--- src/rtl/pwm_multi_pkg.sv ---
// Shared definitions for the pwm_multi peripheral: register word offsets,
// CTRL bit positions and the packed CTRL view used for readback.
package pwm_multi_pkg;

    localparam int REG_CTRL      = 0;
    localparam int REG_PRESC     = 1;
    localparam int REG_PERIOD    = 2;
    localparam int REG_POL       = 3;
    localparam int REG_CNT       = 4;
    localparam int REG_DUTY_BASE = 5;

    localparam int CTRL_EN   = 0;
    localparam int CTRL_IE   = 1;
    localparam int CTRL_FLAG = 2;

    // Member order places en at bit 0, ie at bit 1 and flag at bit 2.
    typedef struct packed {
        logic flag;
        logic ie;
        logic en;
    } ctrl_t;

    function automatic logic [31:0] ctrl_word(input ctrl_t c);
        return {29'd0, c};
    endfunction

endpackage

--- src/rtl/pwm_multi_if.sv ---
// Word-addressed peripheral bus: one-cycle write strobe, combinational read data.
interface pwm_multi_if #(
    parameter int ADDR_W = 4
);
    logic [ADDR_W-1:0] A;
    logic [31:0]       WD;
    logic              WE;
    logic [31:0]       RD;

    modport master (output A, output WD, output WE, input RD);
    modport slave  (input A, input WD, input WE, output RD);
endinterface

--- src/rtl/pwm_multi_channel.sv ---
// One PWM compare channel: double-buffered duty, compare against the shared
// counter, polarity and the registered output.
module pwm_multi_channel
    import pwm_multi_pkg::*;
#(
    parameter int CNT_W = 16
) (
    input  logic             clk,
    input  logic             reset,
    input  logic [CNT_W-1:0] cnt,
    input  logic             period_end,
    input  logic             run,
    input  logic             pol,
    input  logic             we_sel,
    input  logic [CNT_W-1:0] wd,
    output logic [CNT_W-1:0] duty_sh,
    output logic             pwm
);

    logic [CNT_W-1:0] duty_sh_q, duty_sh_d;
    logic [CNT_W-1:0] duty_act_q, duty_act_d;
    logic             pwm_q, pwm_d;
    logic             raw;

    always_comb begin
        duty_sh_d  = duty_sh_q;
        duty_act_d = duty_act_q;
        if (we_sel) begin
            duty_sh_d = wd;
        end
        // The active copy only sees the shadow value held before this cycle,
        // so a write landing on the period end waits one more period.
        if (!run || period_end) begin
            duty_act_d = duty_sh_q;
        end
        raw   = (cnt < duty_act_q);
        pwm_d = run ? (raw ^ pol) : pol;
    end

    always_ff @(posedge clk) begin
        if (reset) begin
            duty_sh_q  <= '0;
            duty_act_q <= '0;
            pwm_q      <= 1'b0;
        end else begin
            duty_sh_q  <= duty_sh_d;
            duty_act_q <= duty_act_d;
            pwm_q      <= pwm_d;
        end
    end

    assign duty_sh = duty_sh_q;
    assign pwm     = pwm_q;

endmodule

--- src/rtl/pwm_multi.sv ---
// Multi-channel PWM peripheral: bus decode, shared prescaler and period
// counter, period-end flag and interrupt; compare logic sits in each channel.
module pwm_multi
    import pwm_multi_pkg::*;
#(
    parameter int          CH         = 4,
    parameter int          CNT_W      = 16,
    parameter int          PRE_W      = 16,
    parameter int          ADDR_W     = 4,
    parameter int unsigned PRESC_RST  = 1332,
    parameter int unsigned PERIOD_RST = 100
) (
    input  logic          clk,
    input  logic          reset,
    pwm_multi_if.slave    bus,
    output logic [CH-1:0] pwm_out,
    output logic          irq
);

    logic [ADDR_W-1:0] addr;

    logic en_q, en_d;
    logic ie_q, ie_d;
    logic flag_q, flag_d;

    logic [PRE_W-1:0] presc_q, presc_d;
    logic [PRE_W-1:0] pre_cnt_q, pre_cnt_d;
    logic [CNT_W-1:0] period_sh_q, period_sh_d;
    logic [CNT_W-1:0] period_act_q, period_act_d;
    logic [CNT_W-1:0] cnt_q, cnt_d;
    logic [CH-1:0]    pol_q, pol_d;

    logic          wr_ctrl, wr_presc, wr_period, wr_pol;
    logic [CH-1:0] wr_duty;
    logic          run, tick, period_end;

    logic [CNT_W-1:0] duty_sh [CH];
    ctrl_t            ctrl_view;
    logic             unused_wd;

    assign addr      = bus.A;
    assign unused_wd = ^bus.WD;

    always_comb begin
        wr_ctrl   = bus.WE && (addr == ADDR_W'(REG_CTRL));
        wr_presc  = bus.WE && (addr == ADDR_W'(REG_PRESC));
        wr_period = bus.WE && (addr == ADDR_W'(REG_PERIOD));
        wr_pol    = bus.WE && (addr == ADDR_W'(REG_POL));
        wr_duty   = '0;
        for (int i = 0; i < CH; i++) begin
            wr_duty[i] = bus.WE && (addr == ADDR_W'(REG_DUTY_BASE + i));
        end
    end

    always_comb begin
        en_d        = en_q;
        ie_d        = ie_q;
        presc_d     = presc_q;
        period_sh_d = period_sh_q;
        pol_d       = pol_q;
        if (wr_ctrl) begin
            en_d = bus.WD[CTRL_EN];
            ie_d = bus.WD[CTRL_IE];
        end
        if (wr_presc) begin
            presc_d = bus.WD[PRE_W-1:0];
        end
        if (wr_period) begin
            period_sh_d = bus.WD[CNT_W-1:0];
        end
        if (wr_pol) begin
            pol_d = bus.WD[CH-1:0];
        end
    end

    // Counting needs EN both before and after this edge: an enabling write
    // starts from cleared counters, a disabling write stops at once.
    always_comb begin
        run        = en_q && en_d;
        tick       = run && (pre_cnt_q == presc_q);
        period_end = tick && (cnt_q == period_act_q);

        pre_cnt_d = pre_cnt_q + 1'b1;
        if (!run || tick || wr_presc) begin
            pre_cnt_d = '0;
        end

        cnt_d = cnt_q;
        if (!run || period_end) begin
            cnt_d = '0;
        end else if (tick) begin
            cnt_d = cnt_q + 1'b1;
        end

        period_act_d = period_act_q;
        if (!run || period_end) begin
            period_act_d = period_sh_q;
        end

        // A clear coinciding with a period end loses to the set.
        flag_d = flag_q;
        if (wr_ctrl && bus.WD[CTRL_FLAG]) begin
            flag_d = 1'b0;
        end
        if (period_end) begin
            flag_d = 1'b1;
        end
    end

    always_comb begin
        ctrl_view.flag = flag_q;
        ctrl_view.ie   = ie_q;
        ctrl_view.en   = en_q;
        bus.RD         = '0;
        case (addr)
            ADDR_W'(REG_CTRL):   bus.RD = ctrl_word(ctrl_view);
            ADDR_W'(REG_PRESC):  bus.RD = 32'(presc_q);
            ADDR_W'(REG_PERIOD): bus.RD = 32'(period_sh_q);
            ADDR_W'(REG_POL):    bus.RD = 32'(pol_q);
            ADDR_W'(REG_CNT):    bus.RD = 32'(cnt_q);
            default: begin
                for (int i = 0; i < CH; i++) begin
                    if (addr == ADDR_W'(REG_DUTY_BASE + i)) begin
                        bus.RD = 32'(duty_sh[i]);
                    end
                end
            end
        endcase
    end

    always_ff @(posedge clk) begin
        if (reset) begin
            en_q         <= 1'b0;
            ie_q         <= 1'b0;
            flag_q       <= 1'b0;
            presc_q      <= PRE_W'(PRESC_RST);
            pre_cnt_q    <= '0;
            period_sh_q  <= CNT_W'(PERIOD_RST);
            period_act_q <= CNT_W'(PERIOD_RST);
            cnt_q        <= '0;
            pol_q        <= '0;
        end else begin
            en_q         <= en_d;
            ie_q         <= ie_d;
            flag_q       <= flag_d;
            presc_q      <= presc_d;
            pre_cnt_q    <= pre_cnt_d;
            period_sh_q  <= period_sh_d;
            period_act_q <= period_act_d;
            cnt_q        <= cnt_d;
            pol_q        <= pol_d;
        end
    end

    assign irq = flag_q & ie_q;

    // Polarity is taken from the next-state value so a POL write shows on the
    // following edge.
    for (genvar i = 0; i < CH; i++) begin : g_ch
        pwm_multi_channel #(
            .CNT_W(CNT_W)
        ) u_ch (
            .clk        (clk),
            .reset      (reset),
            .cnt        (cnt_q),
            .period_end (period_end),
            .run        (run),
            .pol        (pol_d[i]),
            .we_sel     (wr_duty[i]),
            .wd         (bus.WD[CNT_W-1:0]),
            .duty_sh    (duty_sh[i]),
            .pwm        (pwm_out[i])
        );
    end

endmodule

--- src/flat_wrapper.sv ---
// flat-port wrapper written by rule: the top's interface ports become plain ports
module pwm_multi_flat import pwm_multi_pkg::*;
#(
    parameter int          CH         = 4,
    parameter int          CNT_W      = 16,
    parameter int          PRE_W      = 16,
    parameter int          ADDR_W     = 4,
    parameter int unsigned PRESC_RST  = 1332,
    parameter int unsigned PERIOD_RST = 100
)
  (clk, reset, pwm_out, irq, bus_A, bus_WD, bus_WE, bus_RD);
  pwm_multi_if #(.ADDR_W(ADDR_W)) bus_i ();
  input  logic clk;
  input  logic reset;
  output logic [CH-1:0] pwm_out;
  output logic irq;
  input wire logic [$bits(bus_i.A)-1:0] bus_A;
  input wire logic [$bits(bus_i.WD)-1:0] bus_WD;
  input wire logic [$bits(bus_i.WE)-1:0] bus_WE;
  output wire logic [$bits(bus_i.RD)-1:0] bus_RD;
  assign bus_i.A = bus_A;
  assign bus_i.WD = bus_WD;
  assign bus_i.WE = bus_WE;
  assign bus_RD = bus_i.RD;
  pwm_multi #(.CH(CH), .CNT_W(CNT_W), .PRE_W(PRE_W), .ADDR_W(ADDR_W), .PRESC_RST(PRESC_RST), .PERIOD_RST(PERIOD_RST)) u_core (.clk(clk), .reset(reset), .bus(bus_i), .pwm_out(pwm_out), .irq(irq));
endmodule
--- config.mk ---
export PLATFORM = asap7
export DESIGN_NAME = pwm_multi_flat
export DESIGN_NICKNAME = d
export VERILOG_FILES = /design/src/rtl/pwm_multi_pkg.sv /design/src/rtl/pwm_multi_if.sv /design/src/rtl/pwm_multi_channel.sv /design/src/rtl/pwm_multi.sv /design/src/flat_wrapper.sv
export SDC_FILE = /design/constraint.sdc
export NUM_CORES = 1
export LEC_CHECK = 0
export BUFFER_PORTS_ARGS = -buffer_cell BUFx4_ASAP7_75t_R
export CORE_AREA = 1.5 1.5 19.7 19.9
export CORNER = TC
export CTS_CLUSTER_DIAMETER = 10
export DETAILED_ROUTE_END_ITERATION = 10
export DIE_AREA = 0 0 21.2 21.4
export GPL_TIMING_DRIVEN = 0
export HOLD_SLACK_MARGIN = 5.0
export PLACE_DENSITY = 0.77
export SETUP_SLACK_MARGIN = 15.0
export SLEW_MARGIN = 20
export SYNTH_ARGS = -nofsm -noshare
export SYNTH_HDL_FRONTEND = slang
export SYNTH_SLANG_ARGS = --single-unit
--- constraint.sdc ---
# times in ps, capacitances in fF
create_clock -name clk -period 350 [get_ports clk]
set_input_delay 87.5 -clock clk [delete_from_list [all_inputs] [get_ports clk]]
set_output_delay 87.5 -clock clk [all_outputs]
set_load 2 [all_outputs]
== Word level (Yosys, flattened, before mapping) ==
Cells that the tools add are included.

* Register bits: 219
* Input port bits: 39
* Output and inout port bits: 37
* Logic and storage cells: 75

* $add $sub $neg: 2
* $lt $le $gt $ge: 4
* Equal/unequal tests: 10
* Multiplexer cells: 13
* Bitwise operators: 5
* Reduce and logical (&&, ||, !) cells: 20

{| class="wikitable"
|+ Operators by type and width
! operator !! number
|-
| 32-bit one-hot mux with 5 select lines || 1
|-
| 16-bit < comparator || 4
|-
| 16-bit 2-to-1 mux || 4
|-
| 16-bit by 1-bit adder with 16-bit output, second input constant || 2
|-
| 16-bit equality test || 2
|-
| 4-bit by 3-bit equality test with 1-bit output, second input constant || 4
|-
| 1-bit logical AND || 12
|-
| 4-bit by 2-bit equality test with 1-bit output, second input constant || 2
|-
| 1-bit 2-to-1 mux || 7
|-
| 4-bit by 1-bit equality test with 1-bit output, second input constant || 1
|-
| 4-bit equality test, second input constant || 1
|-
| 4-bit logical NOT || 1
|-
| 4-bit 2-to-1 mux || 1
|-
| 2-bit OR reduction || 2
|-
| 1-bit XOR || 4
|-
| 1-bit logical OR || 3
|-
| 2-bit nonzero test || 1
|-
| 1-bit AND || 1
|-
| 1-bit logical NOT || 1
|}

== Logic depth before layout (Yosys ltp) ==
Gate-level depths: netlist of run 1.

* Word-level depth: 8
* Mapped depth: 10
* Mapped depth without buffers: 7

== Cells and area by module ==
Synthesis of run 1 repeated with hierarchy kept, for this count alone.

* Cell total of the unflattened synthesis: 1385
* Area, all modules: 172.131 µm²

{| class="wikitable"
|+ By module, submodules not included
! module !! instances !! cells an instance !! area an instance (µm²) !! seq. area each (µm²)
|-
| pwm_multi_channel || 4 || 206 || 24.699 || 9.623
|-
| pwm_multi || 1 || 561 || 73.337 || 25.369
|}

== Worst setup path after synthesis of run 1 ==
Ideal clock, no wire load.

* Path type: reg2reg
* Start: reg u_core.pre_cnt_q[0]
* End: reg u_core.pre_cnt_q[15]
* Setup time: 20.2 ps
* Arrival: 356.8 ps
* Required time: 329.8 ps
* Setup slack: -27.1 ps
* Stages on the path, launching flop included: 8
* Path buffers: 0
* Clock period less this slack: 377.1 ps
* Cell sequence: DFFHQNx1 -> OR4x1 -> OR5x1 -> OR3x1 -> OR3x1 -> OR3x1 -> OAI21x1 -> AND3x2

* Cells in the longest elaborated chain, start to end: 5
* Elaborated cells between the ends (all ways): 6
* Those cells by class: add/sub (1); eq/ne (1); reduce/logical (4)

{| class="wikitable"
|+ Ends and longest elaborated chain
! item !! line !! RTL
|-
| start, declared || pwm_multi.sv:27 || <nowiki>logic [PRE_W-1:0] pre_cnt_q, pre_cnt_d;</nowiki>
|-
| start signal, assigned || pwm_multi.sv:147 || <nowiki>pre_cnt_q <= pre_cnt_d;</nowiki>
|-
| branches (longest 5 deep; another with 16-bit by 1-bit adder with 16-bit output) || -- ||
|}

Several ways; the timed one is not identified.
A chain may end at the register's enable or synchronous reset.

== Final worst setup path of run 1 ==
* Start: reg u_core.cnt_q[3]
* End: reg u_core.g_ch[0].u_ch.duty_act_q[1]

* Cells in the longest elaborated chain, start to end: 3

{| class="wikitable"
|+ Ends and longest elaborated chain
! item !! line !! RTL
|-
| start, declared || pwm_multi.sv:30 || <nowiki>logic [CNT_W-1:0] cnt_q, cnt_d;</nowiki>
|-
| start signal, assigned || pwm_multi.sv:150 || <nowiki>cnt_q <= cnt_d;</nowiki>
|-
| 16-bit equality test || pwm_multi.sv:81 || <nowiki>period_end = tick && (cnt_q == period_act_q);</nowiki>
|-
| 1-bit logical AND || pwm_multi.sv:81 ||
|-
| 1-bit logical OR || pwm_multi_channel.sv:33 || <nowiki>if (!run || period_end) begin</nowiki>
|-
| end signal, assigned || pwm_multi_channel.sv:47 || <nowiki>duty_act_q <= duty_act_d;</nowiki>
|-
| end, declared || pwm_multi_channel.sv:21 || <nowiki>logic [CNT_W-1:0] duty_act_q, duty_act_d;</nowiki>
|}

Every way passes these cells.

==> run_results.csv, run 1 <==
group,metric,value,unit
pwr,power_density,7634,nW/um2
sta,slew-limit-headroom,0.7159,
finish,seq_area,63.89,um2
routing,dr.pass1.iters,4,
global_routing,grt_pass1_vias,11070,
worst_hold_path,worstHoldStart,"reset",
critical_path,critPathKind,"flop to flop",
sta,final_hold_viol_count,0,
cts,numCtsBuffers,26,
sta,hold_slack,27.78,ps
routing,vias_per_cell,8.427,
sta,finalCritPeriodShare,1.103,
finish,fillers,1614,
pwr,p_leak,228.2,nW
pwr,total_power,0.001500,W
global_routing,overflow,0,
critical_path,reg2reg_slack,-36,ps
routing,wl_per_cell,3.184,um
status,outcome,"finished, violations left",
cts,cts_tree,"done",
synth,synth_compound_area_frac,0.2601,
global_routing,grt_pass1_wl,6927,um
routing,initialDrtViolationCount,375,
cts,clockBufferDepth,3,
synth,synth_area_leader_cell,"DFFHQNx1",
finish,finalNonFillerCells,1540,
status,violations,"negative setup slack",
synth,ys.flop_type,"DFFHQNx1",
critical_path,worstPathArrival,469,ps
synth,yosys.area_share.simple,0.1927,
cts,htree_levels,1,
finish,flow.area_growth_from_synthesis,20.74,%
placed_design,placedCellCount,1406,
routing,drc,0,
synth,synthArstFlopShare,0,
finish,multiInputGateArea,88.49,um2
sta,period_needed,386.0,ps
pwr,ir_worst_vdd,2.831,mV
synth,synth.cell_area,162.8,um2
sta,tightest_slew,90.90,ps
critical_path,crit_required,433,ps
critical_path,r2r_end,"u_core.g_ch[0].u_ch.duty_act_q[1]",
placed_design,gp_congestion,0.6361,
floorplan,dieArea,453.7,um2
synth,synth_xor_area_frac,0.06799,
worst_hold_path,hold_end,"u_core.pol_q[3]",
synth,yosys_register_bits,219,
synth,synth_cell_types,36,
synth,yosys.area_share.adder,0.002419,
worst_hold_path,hold_class,"input pin to flop",
cts,clk_latency,100,ps
flow_run,maxCapViolCount,0,
floorplan,core_area,328.2,um2
synth,ys_warn_count,1,
sta,setup_viol,105,
routing,ant_nets,0,
synth,yosysSeqAreaShare,0.3924,
synth,ys_top_cells_by_area,"DFFHQNx1 (39%), OA211x2 (13%), NAND2x1 (11%)",
critical_path,end_kind,"flop",
placed_design,hpwl,3468,um
cts,clkSlewWorstSetupHoldPaths,15,ps
routing,num_vias,12980,
critical_path,timing.rr.start,"u_core.cnt_q[3]",
critical_path,worstRegToRegCells,10,
floorplan,die_h,21.40,um
floorplan,die_x,21.20,um
sta,rsz0062_at_grt,"yes",
finish,nNetsFinal,1430,
finish,diodes,0,
global_routing,grt_max_degree,13,
routing,finalWirelength,4903,um
floorplan,initial_core_util,0.4959,
cts,cts-root-buf,"BUFx4",
sta,fmaxAchievable,2590,MHz
critical_path,cp_max_fo,6,
cts,clock-sinks,219,
global_routing,grt.total_usage,0.1249,
floorplan,placementRows,67,
sta,skew,8.462,ps
critical_path,cp-start-kind,"flop",
synth,synth_top_cell_area_share,0.3924,
sta,maxSlewViolCount,0,
worst_hold_path,whs_path_depth,2,
synth,syn_inst,1216,
synth,avgSynthCellArea,0.1338,um2
floorplan,boundaryPins,76,
synth,synth_comb_area_leader,"compound AO/OA/AOI/OAI gates",
finish,drive_gt1_frac,0.4822,
sta,setup_ws,-36.03,ps
placed_design,portBuffers,41,
[timing repair]
item / CTS / global route
setup buffers: 65 / 12
hold buffers: 0 / 0
setup endpoints to repair: 113 / 113
gates cloned: 15 / 1
pin swaps: 85 / 28
resized for setup: 186 / 21
[how the worst max path moves through the flow]
| stage | start | to | slack [ps] | depth (start not counted) |
|---|---|---|---|---|
| floorplan | u_core.pre_cnt_q[0] | u_core.pre_cnt_q[15] | -19 | 7 |
| global placement | bus_WE | u_core.g_ch[0].u_ch.duty_act_q[13] | -78 | 9 |
| detailed placement | bus_WE | u_core.g_ch[0].u_ch.duty_act_q[13] | -80 | 9 |
| CTS | u_core.cnt_q[11] | u_core.g_ch[3].u_ch.duty_act_q[3] | -28 | 10 |
| global route | u_core.cnt_q[11] | u_core.g_ch[3].u_ch.duty_act_q[3] | -36 | 10 |
| finish | u_core.cnt_q[3] | u_core.g_ch[0].u_ch.duty_act_q[1] | -36 | 10 |
[cells in the mapped netlist (all sizes together), types with 2 or more instances]
| library cell | count |
|---|---|
| AND2 | 19 |
| AND3 | 21 |
| AND4 | 11 |
| AND5 | 4 |
| AO21 | 22 |
| AO22 | 19 |
| AO221 | 10 |
| AO31 | 2 |
| AOI21 | 4 |
| AOI22 | 16 |
| BUF | 113 |
| DFFHQN | 219 |
| INV | 122 |
| MAJ | 3 |
| NAND2 | 211 |
| NOR2 | 11 |
| OA21 | 15 |
| OA211 | 182 |
| OA22 | 2 |
| OA222 | 18 |
| OAI21 | 13 |
| OAI22 | 33 |
| OR2 | 11 |
| OR3 | 41 |
| OR4 | 17 |
| OR5 | 2 |
| XNOR2 | 44 |
| XOR2 | 25 |
[area by class of cell]
cell class	instances	area share
Tie cell	16	0.003561
Timing Repair Buffer	133	0.07724
Inverter	122	0.02857
Sequential cell	219	0.3251
Multi-Input combinational cell	761	0.4503
Clock buffer	43	0.03042
Tap cell	134	0.01988
Buffer	112	0.06492
[power by group]
| part | internal, W | leakage, nW | switching (W) |
|---|---|---|---|
| combinational | 0.0000739 | 172 | 0.0000749 |
| clock | 0.000309 | 7.69 | 0.000260 |
| sequential | 0.000765 | 48.1 | 0.0000174 |
[cells by family (layout without fill, tap and decap cells)]
family                   after synthesis  in the layout
AO/OA/AOI/OAI                        339            339
AND/OR/NAND/NOR                      350            350
adder cells (fa/ha/maj)                3              3
other                                  1             16
XOR/XNOR                              69             69
flip-flops                           219            219
buffers and inverters                235            410
[critical path: stages (launching register included)]
cell and delay, ps:
DFFHQNx1 52, BUFx6f 23, XOR2x2 27, OR4x1 43, OR5x1 47, OR3x1 39, OA21x2 35, BUFx12f 24
BUFx12f 25, NAND2x2 12, OA211x2 27
[layer usage]
layer,global-route usage,up-vias,wire (um)
M1,-,4572,-
M2,0.2794,7046,1624
M3,0.2618,1184,2381
M4,0.03499,161,712
M5,0.02435,10,159
M6,0.002173,4,12
M7,0.003239,-,13
[cell usage in the layout (no fill, tap or decap), types with 7 or more instances in the layout]
master,instances
INVx2,10
OR2x2,11
BUFx4,24
BUFx8,24
TIELOx1,16
INVx1,109
BUFx2,76
NOR2x1,11
XOR2x2,25
OA21x2,15
AND3x1,17
AND4x1,10
OAI21x1,13
AO221x1,10
AO22x1,19
OR4x1,17
DFFHQNx1,217
BUFx3,69
XNOR2x2,44
NAND2x1,168
AND2x4,7
BUFx6f,50
OA222x2,18
BUFx12f,21
OAI22x1,33
AND2x2,12
OR3x1,37
NAND2x2,43
AOI22x1,16
BUFx4f,23
OA211x2,182
AO21x1,22
[flip-flops by register name, indices dropped and copies added, names as in the netlist, 4 cells and up]
register	cells
u_core.g_ch.u_ch.duty_sh	64
u_core.period_sh_q	16
u_core.g_ch.u_ch.duty_act_q	64
u_core.cnt_q	16
u_core.period_act_q	16
u_core.presc_q	16
u_core.g_ch.u_ch.pwm	4
u_core.pre_cnt_q	16
u_core.pol_q	4
[through the flow]
step,utilization,area [um2],setup TNS [ps],worst slack (ps)
2_1_floorplan,-,166.5,-173.8,-19.48
6_report,0.5987,196.5,-2337,-36.03
4_1_cts,0.5942,195.0,-1716,-27.54
5_1_grt,0.5987,196.5,-2553,-36.38
3_5_place_dp,0.5319,174.6,-8525,-80.09
3_3_place_gp,0.5319,174.6,-8089,-77.52
(Power assumes the default switching activity.)
==> run 2: changes to the inputs <==
--- a/config.mk
+++ b/config.mk
@@ -14,5 +14,6 @@
 export GPL_TIMING_DRIVEN = 0
 export HOLD_SLACK_MARGIN = 5.0
-export PLACE_DENSITY = 0.77
+export PLACE_DENSITY_LB_ADDON = 0.2
+export REMOVE_ABC_BUFFERS = 1
 export SETUP_SLACK_MARGIN = 15.0
 export SLEW_MARGIN = 20
==> constraint.sdc (replaced) <==
# times in ps, capacitances in fF
create_clock -name clk -period 350 [get_ports clk]
set_input_delay 87.5 -clock clk [delete_from_list [all_inputs] [get_ports clk]]
set_output_delay 87.5 -clock clk [all_outputs]
set_load 1 [all_outputs]
==> run 2 against run 1 <==
Die area unchanged. Largest power group unchanged. Clock-buffer cell count is 4 higher. Core utilization is 0.089 points higher. Critical path depth unchanged. The flow still finishes with violations (negative setup slack). Power increased by 5.5%. Register-to-register slack improved by 5 ps. Combinational power about the same. Via count is 4.7% lower. Worst hold slack better by 1.9 ps. Flip-flop and latch count unchanged. Clock skew is 0.40 ps higher.
==> run_results.csv, run 2 (synthesis gave the netlist of run 1 again) <==
group,metric,value,unit
cts,clkSlewWorstSetupHoldPaths,17,ps
pwr,total_power,0.001583,W
sta,maxSlewViolCount,0,
critical_path,max_stage_delay,68,ps
status,outcome,"finished, violations left",
critical_path,crit_slowest_cell,"DFFHQNx2",
cts,htree_levels,1,
finish,final_common_cell,"DFFHQNx1",
sta,setup_ws,-31.13,ps
floorplan,dieArea,453.7,um2
routing,num_vias,12370,
pwr,p_leak,231.8,nW
finish,nNetsFinal,1386,
finish,flow.area_growth_from_synthesis,20.92,%
finish,seq_area,64.14,um2
status,violations,"negative setup slack",
critical_path,worstPathCellList,"XOR2x2 -> OR4x1 -> OR5x1 -> OR3x1 -> OA21x2 -> BUFx12f -> BUFx12f -> BUFx12f -> NAND2x1 -> OA211x2",
routing,wl_per_cell,2.888,um
global_routing,grt_max_degree,71,
global_routing,grt.total_usage,0.1108,
placed_design,hpwl,2633,um
floorplan,boundaryPins,76,
pwr,power_density,8046,nW/um2
critical_path,path_buf_inv,3,
routing,wl_m2,1569,um
critical_path,cp_common_cell,"BUFx12f",
finish,diodes,0,
cts,clk_latency,102,ps
finish,most-common-layout-cells,"DFFHQNx1 (200), OA211x2 (182), NAND2x1 (170), INVx1 (108), BUFx3 (79)",
finish,fillers,1593,
floorplan,core_area,328.2,um2
floorplan,die_h,21.40,um
critical_path,worstPathArrival,468,ps
sta,skew,8.857,ps
floorplan,initial_core_util,0.4959,
sta,tightest_slew,193.5,ps
routing,ant_nets,0,
finish,multiInputGateArea,88.62,um2
routing,vias_per_cell,8.245,
routing,dr.pass1.iters,4,
routing,dr_wl_m4,525,um
cts,cts-root-buf,"BUFx4",
routing,drc,0,
sta,final_hold_viol_count,0,
finish,post-route-util,0.5996,
critical_path,cp_top_family,"simple AND/OR/NAND/NOR gates",
sta,rsz0062_at_grt,"yes",
cts,cts_tree,"done",
global_routing,grt_pass1_wl,6318,um
pwr,ir_worst_vdd,2.545,mV
critical_path,cp-start-kind,"flop",
sta,period_needed,381.1,ps
routing,highest_layer,"M5",
routing,wl_m3,2130,um
placed_design,gp_congestion,0.5736,
critical_path,critPathKind,"flop to flop",
routing,initialDrtViolationCount,331,
cts,clock-sinks,219,
sta,fmaxAchievable,2624,MHz
placed_design,portBuffers,43,
global_routing,grt_pass1_vias,10670,
worst_hold_path,hold_class,"input pin to flop",
sta,setup_viol,94,
global_routing,overflow,0,
critical_path,end_kind,"flop",
sta,slew-limit-headroom,0.3952,
floorplan,die_x,21.20,um
routing,finalWirelength,4332,um
sta,finalCritPeriodShare,1.089,
critical_path,crit_required,437,ps
floorplan,placementRows,67,
flow_run,maxCapViolCount,0,
finish,drive_gt1_frac,0.4817,
cts,clockBufferDepth,3,
critical_path,cp_max_fo,5,
cts,numCtsBuffers,28,
-- run 2: cell types whose count changed in the layout (fill, tap and decap cells not counted), moves of 4 or more --
cell / previous run / this run
BUFx3: 69 / 79
BUFx6f: 50 / 37
OR4x2: 0 / 4
BUFx12f: 21 / 33
AND2x2: 12 / 19
BUFx2: 76 / 6
BUFx4f: 23 / 28
DFFHQNx2: 2 / 19
AND2x4: 7 / 0
DFFHQNx1: 217 / 200
BUFx10: 1 / 5
-- run 2: cell type report --
type	instances	area share
tie	16	0.003556
clock buffer	47	0.03623
inverter	122	0.02867
clock inverter	2	0.0007408
timing repair buffer	195	0.1348
multi-input combinational	765	0.4503
tap	134	0.01985
sequential	219	0.3259
-- run 2: metrics by stage --
step                worst slack (ps)  cells  hold WS, ps  setup TNS (ps)  instance area (um2)
floorplan                     -316.4   1118        67.56          -36729                155.0
global placement              -498.9   1295        69.67          -84127                163.3
detailed placement            -211.4   1317        70.88          -24518                167.4
CTS                           -25.01   1468        26.56           -1025                192.3
global route                  -34.53   1500        22.75           -2418                196.8
finish                        -31.13   1500        29.66           -1978                196.8
-- run 2: final timing paths --
path	start	to	slack, ps	cells after the start
hold reg to reg	u_core.pre_cnt_q[10]	u_core.pre_cnt_q[11]	70	2
setup / recovery	u_core.cnt_q[5]	u_core.g_ch[0].u_ch.duty_act_q[10]	-31	10
hold / removal	bus_WD[4]	u_core.g_ch[0].u_ch.duty_sh[4]	30	2
setup reg to reg	u_core.cnt_q[5]	u_core.g_ch[0].u_ch.duty_act_q[10]	-31	10
-- run 2: where the power goes --
part           switching, W  leakage, nW  internal [W]
registers         0.0000166         49.0      0.000765
logic             0.0000711          173     0.0000752
clock network      0.000276         9.62      0.000379
-- run 2: worst register-to-register path, stage delays in order (launching register included) --
cell,delay (ps)
DFFHQNx2,68
XOR2x2,32
OR4x1,39
OR5x1,40
OR3x1,40
OA21x2,35
BUFx12f,23
BUFx12f,20
BUFx12f,25
NAND2x1,18
OA211x2,28
-- run 2: routing by layer --
| metal | track usage | vias to the layer above |
|---|---|---|
| M2 | 0.2604 | 6829 |
| M6 | 0 | 0 |
| M5 | 0.01780 | 0 |
| M4 | 0.03043 | 116 |
| M7 | 0 | - |
| M1 | - | 4497 |
| M3 | 0.2277 | 925 |
-- run 2: timing repair --
item	4_1_cts	5_1_grt
resized for setup	178	40
hold buffers	0	0
cloned	14	0
setup endpoints to repair	147	105
pin swaps	64	41
endpoints found under the hold margin	0	0
setup buffers	88	36
